===== src/rtl/tx_pkg.sv =====
`default_nettype none
// ============================================================================
// Package     : tx_pkg
// Description : Shared defaults and helper functions for the TX interpolator.
// Revision    : 1.0 - initial release
// ============================================================================
package tx_pkg;

    localparam int c_DEF_STAGES    = 3;
    localparam int c_DEF_INTERP    = 8;
    localparam int c_DEF_IN_WIDTH  = 16;
    localparam int c_DEF_ACC_WIDTH = 25;
    localparam int c_DEF_OUT_SHIFT = 4;
    localparam int c_DEF_OUT_WIDTH = 18;

    function automatic int clog2(input int unsigned value);
        int unsigned v;
        int          result;
        v      = (value > 0) ? value - 1 : 0;
        result = 0;
        while (v > 0) begin
            result++;
            v = v >> 1;
        end
        return result;
    endfunction

    // Clamp a wide signed value into the range of a 'width'-bit signed word.
    function automatic logic signed [63:0] sat(input logic signed [63:0] value,
                                               input int unsigned       width);
        logic signed [63:0] hi;
        logic signed [63:0] lo;
        hi = (64'sd1 <<< (width - 1)) - 64'sd1;
        lo = -hi - 64'sd1;
        if (value > hi) begin
            return hi;
        end
        if (value < lo) begin
            return lo;
        end
        return value;
    endfunction

endpackage
`default_nettype wire


===== src/rtl/tx_cic_interp.sv =====
`default_nettype none
// ============================================================================
// Module      : tx_cic_interp
// Description : One-channel CIC interpolator: low-rate combs, zero-stuff,
//               full-rate integrators, arithmetic shift and output saturation.
// Revision    : 1.0 - initial release
// ============================================================================
module tx_cic_interp
    import tx_pkg::*;
#(
    parameter int STAGES    = c_DEF_STAGES,
    parameter int IN_WIDTH  = c_DEF_IN_WIDTH,
    parameter int ACC_WIDTH = c_DEF_ACC_WIDTH,
    parameter int OUT_SHIFT = c_DEF_OUT_SHIFT,
    parameter int OUT_WIDTH = c_DEF_OUT_WIDTH
) (
    input  logic                        clk,
    input  logic                        rst,
    input  logic                        i_tick,
    input  logic signed [IN_WIDTH-1:0]  i_sample,
    output logic signed [OUT_WIDTH-1:0] o_sample
);

    logic signed [ACC_WIDTH-1:0] w_comb_x [STAGES+1];
    logic signed [ACC_WIDTH-1:0] r_comb_prev [STAGES];
    logic signed [ACC_WIDTH-1:0] r_comb_out;
    logic                        r_stuff;
    logic signed [ACC_WIDTH-1:0] r_integ [STAGES];
    logic signed [ACC_WIDTH-1:0] w_integ_shr;
    logic signed [63:0]          w_wide;
    logic signed [63:0]          w_sat;
    logic signed [OUT_WIDTH-1:0] r_out;

    always_comb begin
        w_comb_x[0] = {{(ACC_WIDTH-IN_WIDTH){i_sample[IN_WIDTH-1]}}, i_sample};
        for (int k = 0; k < STAGES; k++) begin
            w_comb_x[k+1] = w_comb_x[k] - r_comb_prev[k];
        end
    end

    assign w_integ_shr = r_integ[STAGES-1] >>> OUT_SHIFT;
    assign w_wide      = {{(64-ACC_WIDTH){w_integ_shr[ACC_WIDTH-1]}}, w_integ_shr};
    assign w_sat       = sat(w_wide, OUT_WIDTH);

    // Integrators wrap freely; only the final output is saturated.
    always_ff @(posedge clk) begin
        if (rst) begin
            for (int k = 0; k < STAGES; k++) begin
                r_comb_prev[k] <= '0;
                r_integ[k]     <= '0;
            end
            r_comb_out <= '0;
            r_stuff    <= 1'b0;
            r_out      <= '0;
        end else begin
            if (i_tick) begin
                for (int k = 0; k < STAGES; k++) begin
                    r_comb_prev[k] <= w_comb_x[k];
                end
                r_comb_out <= w_comb_x[STAGES];
            end
            r_stuff    <= i_tick;
            r_integ[0] <= r_integ[0] + (r_stuff ? r_comb_out : {ACC_WIDTH{1'b0}});
            for (int k = 1; k < STAGES; k++) begin
                r_integ[k] <= r_integ[k] + r_integ[k-1];
            end
            r_out <= OUT_WIDTH'(w_sat);
        end
    end

    assign o_sample = r_out;

endmodule
`default_nettype wire


===== src/rtl/tx_interpolator.sv =====
`default_nettype none
// ============================================================================
// Module      : tx_interpolator
// Description : TX I/Q interpolator: 2-deep input buffer with valid/ready,
//               phase counter and dual CIC, one output sample per clock.
//               Optional macro TX_UNDERRUN_CNT_EN adds underrun_count.
// Revision    : 1.0 - initial release
// ============================================================================
module tx_interpolator
    import tx_pkg::*;
#(
    parameter int STAGES    = c_DEF_STAGES,
    parameter int INTERP    = c_DEF_INTERP,
    parameter int IN_WIDTH  = c_DEF_IN_WIDTH,
    parameter int ACC_WIDTH = c_DEF_ACC_WIDTH,
    parameter int OUT_SHIFT = c_DEF_OUT_SHIFT,
    parameter int OUT_WIDTH = c_DEF_OUT_WIDTH
) (
    input  logic                        clock,
    input  logic                        reset,
    input  logic                        tx_enable,
    input  logic                        in_valid,
    output logic                        in_ready,
    input  logic signed [IN_WIDTH-1:0]  in_I,
    input  logic signed [IN_WIDTH-1:0]  in_Q,
    output logic                        out_strobe,
    output logic signed [OUT_WIDTH-1:0] out_I,
    output logic signed [OUT_WIDTH-1:0] out_Q,
    output logic                        underrun
`ifdef TX_UNDERRUN_CNT_EN
    ,
    output logic [15:0]                 underrun_count
`endif
);

    localparam int c_PHASE_W = (clog2(INTERP) < 1) ? 1 : clog2(INTERP);

    logic                       w_flush;
    logic                       w_tick;
    logic                       w_push;
    logic                       w_pop;
    logic                       w_underrun;
    logic [1:0]                 w_count_next;
    logic signed [IN_WIDTH-1:0] w_cic_i;
    logic signed [IN_WIDTH-1:0] w_cic_q;

    logic [c_PHASE_W-1:0]       r_phase;
    logic [1:0]                 r_count;
    logic                       r_wr_ptr;
    logic                       r_rd_ptr;
    logic signed [IN_WIDTH-1:0] r_fifo_i [2];
    logic signed [IN_WIDTH-1:0] r_fifo_q [2];
    logic                       r_in_ready;
    logic                       r_out_strobe;
    logic                       r_underrun;

    assign w_flush      = reset | ~tx_enable;
    assign w_tick       = (r_phase == c_PHASE_W'(INTERP - 1));
    assign w_push       = in_valid & r_in_ready;
    assign w_pop        = w_tick & (r_count != 2'd0);
    assign w_underrun   = w_tick & (r_count == 2'd0);
    assign w_count_next = r_count + {1'b0, w_push} - {1'b0, w_pop};
    // An underrun feeds zero into the combs rather than skipping the tick.
    assign w_cic_i      = w_pop ? r_fifo_i[r_rd_ptr] : '0;
    assign w_cic_q      = w_pop ? r_fifo_q[r_rd_ptr] : '0;

    always_ff @(posedge clock) begin
        if (w_flush) begin
            r_phase      <= '0;
            r_count      <= '0;
            r_wr_ptr     <= 1'b0;
            r_rd_ptr     <= 1'b0;
            r_in_ready   <= 1'b0;
            r_out_strobe <= 1'b0;
            r_underrun   <= 1'b0;
        end else begin
            r_phase      <= w_tick ? '0 : r_phase + c_PHASE_W'(1);
            r_count      <= w_count_next;
            r_wr_ptr     <= r_wr_ptr ^ w_push;
            r_rd_ptr     <= r_rd_ptr ^ w_pop;
            r_in_ready   <= (w_count_next < 2'd2);
            r_out_strobe <= 1'b1;
            r_underrun   <= w_underrun;
        end
    end

    always_ff @(posedge clock) begin
        if (w_push && !w_flush) begin
            r_fifo_i[r_wr_ptr] <= in_I;
            r_fifo_q[r_wr_ptr] <= in_Q;
        end
    end

`ifdef TX_UNDERRUN_CNT_EN
    logic [15:0] r_underrun_count;

    // Survives tx_enable drops; only reset clears it.
    always_ff @(posedge clock) begin
        if (reset) begin
            r_underrun_count <= '0;
        end else if (tx_enable && w_underrun && (r_underrun_count != 16'hFFFF)) begin
            r_underrun_count <= r_underrun_count + 16'd1;
        end
    end

    assign underrun_count = r_underrun_count;
`endif

    tx_cic_interp #(
        .STAGES    (STAGES),
        .IN_WIDTH  (IN_WIDTH),
        .ACC_WIDTH (ACC_WIDTH),
        .OUT_SHIFT (OUT_SHIFT),
        .OUT_WIDTH (OUT_WIDTH)
    ) u_cic_i (
        .clk      (clock),
        .rst      (w_flush),
        .i_tick   (w_tick),
        .i_sample (w_cic_i),
        .o_sample (out_I)
    );

    tx_cic_interp #(
        .STAGES    (STAGES),
        .IN_WIDTH  (IN_WIDTH),
        .ACC_WIDTH (ACC_WIDTH),
        .OUT_SHIFT (OUT_SHIFT),
        .OUT_WIDTH (OUT_WIDTH)
    ) u_cic_q (
        .clk      (clock),
        .rst      (w_flush),
        .i_tick   (w_tick),
        .i_sample (w_cic_q),
        .o_sample (out_Q)
    );

    assign in_ready   = r_in_ready;
    assign out_strobe = r_out_strobe;
    assign underrun   = r_underrun;

endmodule
`default_nettype wire

===== config.mk =====
export PLATFORM = ihp-sg13g2
export DESIGN_NAME = tx_interpolator
export DESIGN_NICKNAME = d
export VERILOG_FILES = /design/src/rtl/tx_pkg.sv /design/src/rtl/tx_cic_interp.sv /design/src/rtl/tx_interpolator.sv
export SDC_FILE = /design/constraint.sdc
export NUM_CORES = 1
export LEC_CHECK = 0
export BUFFER_PORTS_ARGS = -buffer_cell sg13g2_buf_2
export CAP_MARGIN = 10
export CORE_ASPECT_RATIO = 1.2
export CORE_MARGIN = 18
export CORE_UTILIZATION = 35
export CTS_BUF_LIST = sg13g2_buf_8
export DETAILED_ROUTE_END_ITERATION = 8
export PLACE_DENSITY = 0.57
export SKIP_CTS_REPAIR_TIMING = 1
export SLEW_MARGIN = 20
export SYNTH_ARGS = -nofsm -noshare
export SYNTH_HDL_FRONTEND = slang
export SYNTH_SLANG_ARGS = --single-unit
export TNS_END_PERCENT = 5

===== constraint.sdc =====
create_clock -name clock -period 5.4 [get_ports clock]
set_clock_uncertainty 0.2 [all_clocks]
set_input_delay 1.35 -clock clock [delete_from_list [all_inputs] [get_ports clock]]
set_output_delay 1.35 -clock clock [all_outputs]
set_load 0.05 [all_outputs]

# Word level (Yosys, flattened, before mapping)
# Memories as Yosys holds them, arrays and structs flattened. A register that Yosys moved wholly into a read port is not among the register bits.
# Index checks and enable logic that the tools add are counted.
# Widths: inputs -> output; s select.
# classes
bitwise_logic	19
addsub	15
mux	40
magnitude_cmp	5
eq_ne	1
n_reduce_logical	5
# ops
op	n
$mux 25	14
$add 25x25->25	6
$mux 18	8
$sub 25x25->25	4
$sub 16x25->25	2
$gt 21x18->1 const B	2
$lt 21x18->1 const B	2
$mux 16	2
$mux 1	16
$or 1x1->1	13
$add 3x1->3 const B	1
$and 1x1->1	3
$eq 3x3->1 const B	1
$add 2x1->2	1
$logic_not 2->1	1
$lt 2x2->1 const B	1
$reduce_bool 2->1	1
$reduce_or 2->1	1
$sub 2x1->2	1
$xor 1x1->1	2
$logic_and 1x1->1	1
$logic_not 1->1	1
$not 1->1	1
# word_totals
reg_bits	97
memories	6
out_inout_bits	39
ram_bits	364
wordCells	103
inputBits	36
# memory_table
name	words	width	rd	rd_ports_with_merged_regs	wr	line_no	rtl
u_cic_i.r_comb_prev	3	25	3	0	3	tx_cic_interp.sv:25	logic signed [ACC_WIDTH-1:0] r_comb_prev [STAGES];
u_cic_i.r_integ	3	25	3	0	3	tx_cic_interp.sv:28	logic signed [ACC_WIDTH-1:0] r_integ [STAGES];
u_cic_q.r_comb_prev	3	25	3	0	3	tx_cic_interp.sv:25	
u_cic_q.r_integ	3	25	3	0	3	tx_cic_interp.sv:28	
r_fifo_i	2	16	1	1	1	tx_interpolator.sv:51	logic signed [IN_WIDTH-1:0] r_fifo_i [2];
r_fifo_q	2	16	1	1	1	tx_interpolator.sv:52	logic signed [IN_WIDTH-1:0] r_fifo_q [2];

# Depth between registers and ports, before layout
# Gate-level depths: netlist of run 1.
# logic_depth
depth_word	6
ltp_mapped	35
ltp_nobuf	22

# By module
# A second synthesis of run 1 with hierarchy kept.
# hier_totals
cells_unflattened	4251
hier_area_um2	58376.6
# modules_own_cells
mod	area_per_inst_um2	cells_each	seq_area_each_um2	instances
tx_cic_interp	26068.4	1982	8671.0	2
tx_interpolator	6239.7	287	3625.2	1

# Worst setup path before layout of run 1
# Ideal clock, no wire load.
# synth_timing
kind	reg-to-reg
startpoint	reg r_phase[0]
endpoint	reg u_cic_q.r_comb_out[19]
setup_slack_ns	1.254
path_stages_with_launch	35
required_ns	5.065
setup_ns	0.135
path_buffers	12
t_arrival_ns	3.811
period_less_slack_ns	4.146
cell_sequence	dfrbpq_1 > buf_8 > and3_2 > buf_8 > and3_2 > buf_8 > nand4_1 > a22oi_1 > buf_8 > nand2b_1 > and4_1 > buf_1 > nor2_1 > a21o_1 > buf_8 > a221oi_1 > buf_4 > xor2_1 > xnor2_1 > a221oi_1 > or3_1 > buf_2 > nand4_1 > buf_4 > nand3_1 > nand3_1 > buf_4 > o21ai_1 > buf_4 > a21oi_2 > or4_1 > buf_2 > a21oi_1 > mux2_1 > nor4_2
# synth_between
elab_chain_len	6
# synth_lines
element	line_no	rtl
start, declared	tx_interpolator.sv:47	logic [c_PHASE_W-1:0] r_phase;
start signal, assigned	tx_interpolator.sv:77	r_phase <= w_tick ? '0 : r_phase + c_PHASE_W'(1);
$eq 3x3->1 (*)	tx_interpolator.sv:58	assign w_tick = (r_phase == c_PHASE_W'(INTERP - 1));
$and 1x1->1	tx_interpolator.sv:60	assign w_pop = w_tick & (r_count != 2'd0);
$mux 16	tx_interpolator.sv:65	assign w_cic_q = w_pop ? r_fifo_q[r_rd_ptr] : '0;
$sub 16x25->25	tx_cic_interp.sv:37	w_comb_x[k+1] = w_comb_x[k] - r_comb_prev[k];
$sub 25x25->25 (2 in a row)	tx_cic_interp.sv:37	
end signal, assigned	tx_cic_interp.sv:60	r_comb_out <= w_comb_x[STAGES];
end, declared	tx_cic_interp.sv:26	logic signed [ACC_WIDTH-1:0] r_comb_out;
# Mark *: on every way between the ends. The rest lies on a longest branch, timed or not.
# A chain may end at the register's enable or synchronous reset.

# Final worst setup path of run 1
# layout_timing
startpoint	reg r_phase[0]
endpoint	reg u_cic_q.r_comb_out[23]
# Same word-level chain as after synthesis.

==> results of run 1 <==
## where the power goes
group	internal, mW	switching, mW	total, mW
Combinational	0.0864	0.122	0.209
Clock	0.888	0.823	1.72
Sequential	4.36	0.0257	4.39
## cell usage in the layout (no fill, tap or decap), types with 30 or more instances in the layout
cell and n:
mux2_1 106, nor2b_1 30, buf_8 66, tiehi 427, a221oi_1 77, xor2_1 94
nor3_1 109, dfrbpq_1 427, nor2_1 464, nor4_1 54, o21ai_1 241, buf_2 83
a21o_1 97, nand2_1 380, or2_1 90, nand2b_1 46, nand4_1 46, inv_1 162
buf_1 210, and2_1 108, and3_1 37, a22oi_1 46, xnor2_1 336, or3_1 39
a21oi_1 269, nand3_1 129
## how the worst max path moves through the flow
stage	slack [ns]	to	start	cells past startpoint
6_report	0.36	u_cic_q.r_comb_out[23]	r_phase[0]	25
5_1_grt	-0.08	u_cic_q.r_comb_out[19]	r_phase[0]	25
4_1_cts	0.19	u_cic_q.r_comb_out[19]	r_rd_ptr	23
3_5_place_dp	0.19	u_cic_q.r_comb_out[19]	r_rd_ptr	23
3_3_place_gp	0.30	u_cic_q.r_comb_out[24]	r_rd_ptr	24
2_1_floorplan	1.25	u_cic_q.r_comb_out[19]	r_phase[0]	34
## worst min-delay path, cell delays in order (launching register included)
cell	delay (ns)
dfrbpq_1	0.18
nand2_1	0.04
a21oi_1	0.05
## cells by family after synthesis
group	share of synthesized area
xor+xnor	0.111
buf+inv	0.0915
other cells	0.000129
simple gates	0.253
mux	0.0345
flops	0.372
compound gates	0.138
## metrics by stage
stage	power (mW)	worst slack (ns)	setup TNS, ns
detailed placement	4.65	0.190	0
CTS	6.38	0.187	0
global placement	4.64	0.303	0
global route	6.54	-0.0753	-0.225
floorplan	4.60	1.25	0
finish	6.31	0.359	0
## registers in the layout, indices dropped and copies added, names as in the netlist
signal               cells
in_ready                 1
out_strobe               1
r_count                  2
r_fifo_i                32
r_fifo_q                32
r_phase                  3
r_rd_ptr                 1
r_wr_ptr                 1
u_cic_i.o_sample        18
u_cic_i.r_comb_out      25
u_cic_i.r_comb_prev     58
u_cic_i.r_integ         75
u_cic_q.o_sample        18
u_cic_q.r_comb_out      25
u_cic_q.r_comb_prev     58
u_cic_q.r_integ         75
u_cic_q.r_stuff          1
underrun                 1
## metal layers
layer   vias to the layer above  share of wire  track usage
Metal4                        2          0.011            0
Metal1                    13725              -            -
Metal2                    10542           0.51        0.135
Metal3                      220           0.48        0.105
Metal5                        -       0.000068            0
## layout make-up
| type | instances | share of cell area |
|---|---|---|
| clock buffer | 65 | 0.0260 |
| sequential | 427 | 0.355 |
| timing repair buffer | 294 | 0.0390 |
| inverter | 161 | 0.0149 |
| tie | 427 | 0.0526 |
| multi-input combinational | 2915 | 0.512 |
| clock inverter | 4 | 0.000400 |
==> results.py, run 1 <==
metrics = {
    "clocking": {
        "ctsHtreeMaxLevel": 3,
        "cts_made_buffers": 63,
        "cts_root_buffer": "buf_8",
        "clkSinkCount": 427,
        "clk_pin_slew_ns": 0.03,
        "cts_tree": "done",
        "cts.path.max_buffers": 3,
        "clk_latency_ns": 0.36,
    },
    "yosys": {
        "synth_cell_types": 40,
        "yosys.area.top_type": "dfrbpq_1",
        "synth_top_cell_area_share": 0.372,
        "synth.cell_area_um2": 56200,
        "yosysMostFrequentCell": "nor2_1",
        "synth_seq_area_share": 0.372,
        "ys_warn_count": 3,
        "ys_top_cells_by_count": "464 x nor2_1, 442 x buf_1, 427 x dfrbpq_1, 380 x nand2_1, 336 x xnor2_1",
        "syn_avg_cell_area_um2": 14.0,
        "syn_inst": 4026,
        "synthFlopType": "dfrbpq_1",
        "yosys-top-cells-area": "dfrbpq_1 37%, xnor2_1 8.7%, nor2_1 6.0%",
        "synth_seq_cells": 427,
    },
    "routing": {
        "viasPerCell": 5.70,
        "detailedRoute.firstIterationViolations": 1034,
        "drc": 0,
        "wl_um": 87700,
        "vias": 24489,
        "drt-pass1-iter-count": 5,
        "wl_per_cell_um": 20.4,
        "wl_metal2_um": 44900,
        "ant_nets": 0,
        "metal3_length_um": 41800,
        "dr_wl_metal4_um": 946,
    },
    "finish": {
        "n_fill_cell": 10399,
        "syn_to_final_growth_pct": 4.77,
        "post-route-util": 0.371,
        "diodes": 0,
        "multi_input_area_um2": 30200,
        "seq_area_um2": 20900,
        "finish.net_count": 4325,
        "layoutNonFillerInstCount": 4293,
        "fin_area_um2": 58900,
        "drive_gt1_frac": 0.0480,
    },
    "placement": {
        "portBuffers": 74,
        "dpl.cell_count": 4208,
        "routabilityCongestion": 0.464,
        "place_area_um2": 57200,
        "hpwl_um": 67800,
    },
    "global_routing": {
        "grt_max_degree": 9,
        "antenna_found_initial": 0,
        "grt_overflow": 0,
        "track_usage": 0.0594,
        "grt_pass1_vias": 24943,
        "grt_pass1_wl_um": 145000,
    },
    "pwr": {
        "p_per_area_nw_per_um2": 107,
        "peakVddDrop_uv": 10400,
        "p_leak_nw": 6400,
    },
    "sta": {
        "post-route-min-period_ns": 5.04,
        "fmax_mhz": 198,
        "rsz0062_at_grt": "true",
        "finalMaxSlewViolations": 0,
        "fanout_violations": 0,
        "hold_viol": 0,
        "post-route-period-util": 0.934,
        "hold_slack_ns": 0.100,
        "slew_headroom": 0.752,
        "worst_pin_slew_ns": 0.621,
        "setup_viol": 0,
    },
    "worst_hold_path": {
        "worstHoldStart": "u_cic_i.r_comb_prev[0][53]",
        "hold_path.class": "reg -> reg",
        "holdPathEnd": "u_cic_i.r_comb_prev[0][53]",
        "hold_depth": 2,
    },
    "floorplanning": {
        "die-area_um2": 191000,
        "core_area_um2": 159000,
        "ios": 75,
        "n_tap_cell": 0,
        "fp.dieH_um": 475,
        "start_util": 0.354,
        "die_width_um": 402,
        "rows": 115,
    },
    "worst_setup_path": {
        "crit_path_end_kind": "register",
        "critical_path_arrival_ns": 5.05,
        "worst-path-max-fanout": 8,
        "rr_endpoint": "u_cic_q.r_comb_out[23]",
        "critPathRequiredTime_ns": 5.41,
        "r2r_cells": 25,
        "r2r_start": "r_phase[0]",
        "max_stage_delay_ns": 0.30,
        "r2r_setup_slack_ns": 0.36,
        "crit_top_cell": "o21ai_1",
        "cp.buffers_inverters": 3,
        "critical_path_class": "reg -> reg",
        "cp_slowest_cell": "a221oi_1",
        "critPathLaunchType": "register",
        "critical_path.top_delay_family": "simple AND/OR/NAND/NOR gates",
    },
    "status": {
        "status": "complete, no violations",
    },
    "job": {
        "drv_cap": 0,
    },
}
(Power assumes the default switching activity.)
==> run 2, diff against run 1 <==
==> constraint.sdc (replaced) <==
create_clock -name clock -period 5.4 [get_ports clock]
set_clock_uncertainty 0.2 [all_clocks]
set_input_delay 0.27 -clock clock [delete_from_list [all_inputs] [get_ports clock]]
set_output_delay 0.27 -clock clock [all_outputs]
set_load 0.05 [all_outputs]
==> results.py, run 2 (same netlist as run 1, synthesis figures left out) <==
metrics = {
    "routing": {
        "viasPerCell": 5.68,
        "drt-pass1-iter-count": 4,
        "ant_nets": 0,
        "wl_per_cell_um": 20.3,
        "vias": 24581,
        "wl_um": 87600,
        "detailedRoute.firstIterationViolations": 1035,
        "drc": 0,
    },
    "status": {
        "status": "complete, no violations",
    },
    "global_routing": {
        "antenna_found_initial": 0,
        "grt_pass1_vias": 25041,
        "grt_max_degree": 9,
        "grt_overflow": 0,
        "track_usage": 0.0596,
        "grt_pass1_wl_um": 146000,
    },
    "worst_setup_path": {
        "worst-path-max-fanout": 8,
        "cp_slowest_cell": "xnor2_1",
        "critical_path_class": "reg -> reg",
        "crit_top_cell": "buf_2",
        "startpoint": "r_rd_ptr",
        "r2r_setup_slack_ns": 0.46,
        "critPathRequiredTime_ns": 5.42,
        "critical_path.top_delay_family": "simple AND/OR/NAND/NOR gates",
        "cp.buffers_inverters": 5,
        "crit_path_end_kind": "register",
        "critical_path_arrival_ns": 4.96,
        "max_stage_delay_ns": 0.31,
        "critPathLaunchType": "register",
        "r2r_start": "r_rd_ptr",
    },
    "sta": {
        "rsz0062_at_grt": "false",
        "slew_headroom": 0.749,
        "worst_pin_slew_ns": 0.629,
        "setup_tns_ns": 0,
        "post-route-min-period_ns": 4.94,
        "post-route-period-util": 0.916,
        "fanout_violations": 0,
        "hold_viol": 0,
        "setup_viol": 0,
        "fmax_mhz": 202,
        "hold_slack_ns": 0.0596,
        "finalMaxSlewViolations": 0,
    },
    "pwr": {
        "p_per_area_nw_per_um2": 106,
        "peakVddDrop_uv": 6420,
        "p_leak_nw": 6370,
    },
    "clocking": {
        "clk_pin_slew_ns": 0.03,
        "ctsHtreeMaxLevel": 3,
        "cts_root_buffer": "buf_8",
        "cts.path.max_buffers": 3,
        "cts_tree": "done",
        "cts_made_buffers": 63,
        "clk_latency_ns": 0.34,
        "clkSinkCount": 427,
    },
    "placement": {
        "routabilityCongestion": 0.462,
        "portBuffers": 74,
        "hpwl_um": 68000,
    },
    "floorplanning": {
        "n_tap_cell": 0,
        "start_util": 0.354,
        "die-area_um2": 191000,
        "die_width_um": 402,
        "ios": 75,
        "rows": 115,
        "core_area_um2": 159000,
        "fp.dieH_um": 475,
    },
    "finish": {
        "finish.net_count": 4355,
        "syn_to_final_growth_pct": 5.71,
        "final_common_cell": "nor2_1",
        "n_fill_cell": 10385,
        "reg_top3": "u_cic_i.r_integ: 75 flops, u_cic_q.r_integ: 75 flops",
        "diodes": 0,
        "final_cell_mix": "464 x nor2_1, 427 x dfrbpq_1, 427 x tiehi",
        "drive_gt1_frac": 0.0474,
    },
    "worst_hold_path": {
        "worstHoldStart": "in_valid",
        "hold_path.class": "in -> reg",
    },
    "job": {
        "drv_cap": 0,
    },
}
run 2: worst reg2reg max path: cells and delay by family, from the launching register on:
| kind | cells | stage delay, ns |
|---|---|---|
| simple gates | 9 | 1.49 |
| compound gates | 9 | 1.43 |
| buf+inv | 5 | 0.75 |
| xor+xnor | 2 | 0.57 |
| flops | 1 | 0.20 |
| mux | 1 | 0.19 |
run 2: final cells by class:
type	count	area, um2	share of cell area
Clock buffer	65	1530	0.0258
Inverter	161	880	0.0148
Tie cell	427	3100	0.0521
Clock inverter	5	27.2	0.000458
Timing Repair Buffer	324	2820	0.0475
Multi-Input combinational cell	2915	30200	0.508
Sequential cell	427	20900	0.352
run 2: metal layers:
| layer | share of wire | wire length, um | track usage |
|---|---|---|---|
| Metal2 | 0.52 | 45200 | 0.136 |
| Metal3 | 0.47 | 41300 | 0.105 |
| Metal4 | 0.013 | 1100 | 0.0000657 |
| Metal5 | 0.00027 | 24 | 0 |
run 2: power breakdown:
| group | total [mW] | internal (mW) | switching [mW] |
|---|---|---|---|
| combinational | 0.223 | 0.0987 | 0.124 |
| clock | 1.71 | 0.888 | 0.816 |
| sequential | 4.39 | 4.36 | 0.0251 |
| total | 6.32 | 5.35 | 0.965 |
run 2: final timing paths:
check	end	cells past startpoint
worst max-delay path	u_cic_q.r_comb_out[23]	26
worst min register to register	u_cic_q.r_comb_prev[0][57]	2
worst min-delay path	r_count[0]	4
worst max register to register	u_cic_q.r_comb_out[23]	26
run 2: through the flow:
stage | utilization | instance area [um2] | std cells | total power [mW] | setup WS, ns
after floorplan | - | 59300 | 4452 | 4.60 | 1.25
after global placement | 0.360 | 57200 | 4209 | 4.64 | 0.338
after detailed placement | 0.360 | 57200 | 4209 | 4.64 | 0.188
after CTS | 0.370 | 58800 | 4279 | 6.37 | 0.197
after global routing | 0.374 | 59500 | 4324 | 6.55 | 0.0235
final | 0.374 | 59500 | 4324 | 6.32 | 0.455
==> run 3, diff against run 2 <==
--- a/config.mk
+++ b/config.mk
@@ -13,6 +13,7 @@
 export CTS_BUF_LIST = sg13g2_buf_8
 export DETAILED_ROUTE_END_ITERATION = 8
 export PLACE_DENSITY = 0.57
+export REMOVE_ABC_BUFFERS = 1
 export SKIP_CTS_REPAIR_TIMING = 1
 export SLEW_MARGIN = 20
 export SYNTH_ARGS = -nofsm -noshare
==> results.py, run 3 (same netlist as run 1, synthesis figures left out) <==
metrics = {
    "status": {
        "status": "complete, no violations",
    },
    "global_routing": {
        "grt_max_degree": 9,
        "track_usage": 0.0611,
        "antenna_found_initial": 1,
        "grt_pass1_vias": 24320,
        "grt_pass1_wl_um": 147000,
        "grt_overflow": 0,
    },
    "sta": {
        "setup_viol": 0,
        "rsz0062_at_grt": "true",
        "hold_slack_ns": 0.104,
        "slew_headroom": 0.723,
        "setup_tns_ns": 0,
        "setup_ws_ns": 0.426,
        "post-route-period-util": 0.921,
        "fmax_mhz": 201,
        "fanout_violations": 0,
        "worst_pin_slew_ns": 0.695,
        "hold_viol": 0,
        "finalMaxSlewViolations": 0,
        "post-route-min-period_ns": 4.97,
    },
    "finish": {
        "finish.net_count": 4363,
        "fin_area_um2": 59500,
        "post-route-util": 0.375,
        "seq_area_um2": 20900,
        "layoutNonFillerInstCount": 4331,
        "diodes": 0,
        "final_common_cell": "nor2_1",
        "drive_gt1_frac": 0.0478,
        "multi_input_area_um2": 30200,
        "n_fill_cell": 10246,
        "syn_to_final_growth_pct": 5.81,
        "reg_top3": "u_cic_i.r_integ: 75 flops, u_cic_q.r_integ: 75 flops",
        "final_cell_mix": "464 x nor2_1, 427 x dfrbpq_1, 427 x tiehi",
    },
    "floorplanning": {
        "core_area_um2": 159000,
        "start_util": 0.354,
        "fp.dieH_um": 475,
        "rows": 115,
        "ios": 75,
        "die_width_um": 402,
        "die-area_um2": 191000,
        "n_tap_cell": 0,
    },
    "routing": {
        "drc": 0,
        "wl_per_cell_um": 20.9,
        "viasPerCell": 5.72,
        "vias": 24766,
        "detailedRoute.firstIterationViolations": 972,
        "ant_nets": 0,
        "drt-pass1-iter-count": 5,
        "wl_um": 90500,
    },
    "clocking": {
        "cts_root_buffer": "buf_8",
        "cts_tree": "done",
        "clk_pin_slew_ns": 0.03,
        "clk_latency_ns": 0.34,
        "cts.path.max_buffers": 3,
        "cts_made_buffers": 63,
        "clkSinkCount": 427,
        "ctsHtreeMaxLevel": 3,
    },
    "worst_setup_path": {
        "critPathLaunchType": "register",
        "critical_path_arrival_ns": 4.98,
        "critical_path_class": "reg -> reg",
        "startpoint": "r_rd_ptr",
        "critPathRequiredTime_ns": 5.40,
        "r2r_start": "r_rd_ptr",
        "cp_slowest_cell": "a221oi_1",
        "crit_path_end_kind": "register",
        "max_stage_delay_ns": 0.30,
        "worst-path-max-fanout": 8,
    },
    "job": {
        "drv_cap": 0,
    },
    "placement": {
        "routabilityCongestion": 0.456,
        "place_area_um2": 57300,
        "hpwl_um": 70300,
        "portBuffers": 74,
        "place_ws_ns": 0.249,
        "dpl.cell_count": 4213,
    },
    "worst_hold_path": {
        "worstHoldStart": "u_cic_i.r_comb_prev[0][59]",
        "hold_path.class": "reg -> reg",
    },
    "pwr": {
        "power.total_mw": 6.32,
        "p_leak_nw": 6400,
        "p_per_area_nw_per_um2": 106,
        "peakVddDrop_uv": 3650,
    },
}
[run 3: cell count changes in the layout (fill, tap and decap cells not counted), sizes merged]
| cell | delta |
|---|---|
| buf | +8 |
| inv | -1 |
[run 3: worst max-delay path, delay by kind of cell (launching register included)]
family	cells	cell delay, ns
DFF	1	0.20
xor gates and xnor gates	2	0.32
and+or+nand+nor	6	0.91
buffers and inverters	5	0.79
AOI/OAI and AO/OA	11	1.87
muxes	3	0.54
[run 3: power by group]
part	switching, mW	internal (mW)	total (mW)
Clock	0.813	0.888	1.71
Combinational	0.126	0.0988	0.225
Sequential	0.0258	4.36	4.39
[run 3: cell type report]
class / count / area share
flip-flops and latches: 427 / 0.351
repair buffers: 332 / 0.0485
multi-input cells: 2915 / 0.507
clock inverters: 4 / 0.000396
inverters: 161 / 0.0148
tie cells: 427 / 0.0521
clock buffers: 65 / 0.0258
[run 3: worst paths after layout]
path                                              endpoint  slack [ns]  cells after the start
worst max-delay path                u_cic_i.r_comb_out[21]        0.43                     27
worst min-delay path            u_cic_i.r_comb_prev[0][59]        0.10                      2
worst max register to register      u_cic_i.r_comb_out[21]        0.43                     27
worst min register to register  u_cic_i.r_comb_prev[0][59]        0.10                      2
[run 3: layer usage]
metal   vias to the layer above  GRT usage  wire (um)
Metal5                        -          0          0
Metal4                        0   0.000219       1340
Metal3                      246     0.0986      39300
Metal2                    10700      0.150      49900
Metal1                    13820          -          -
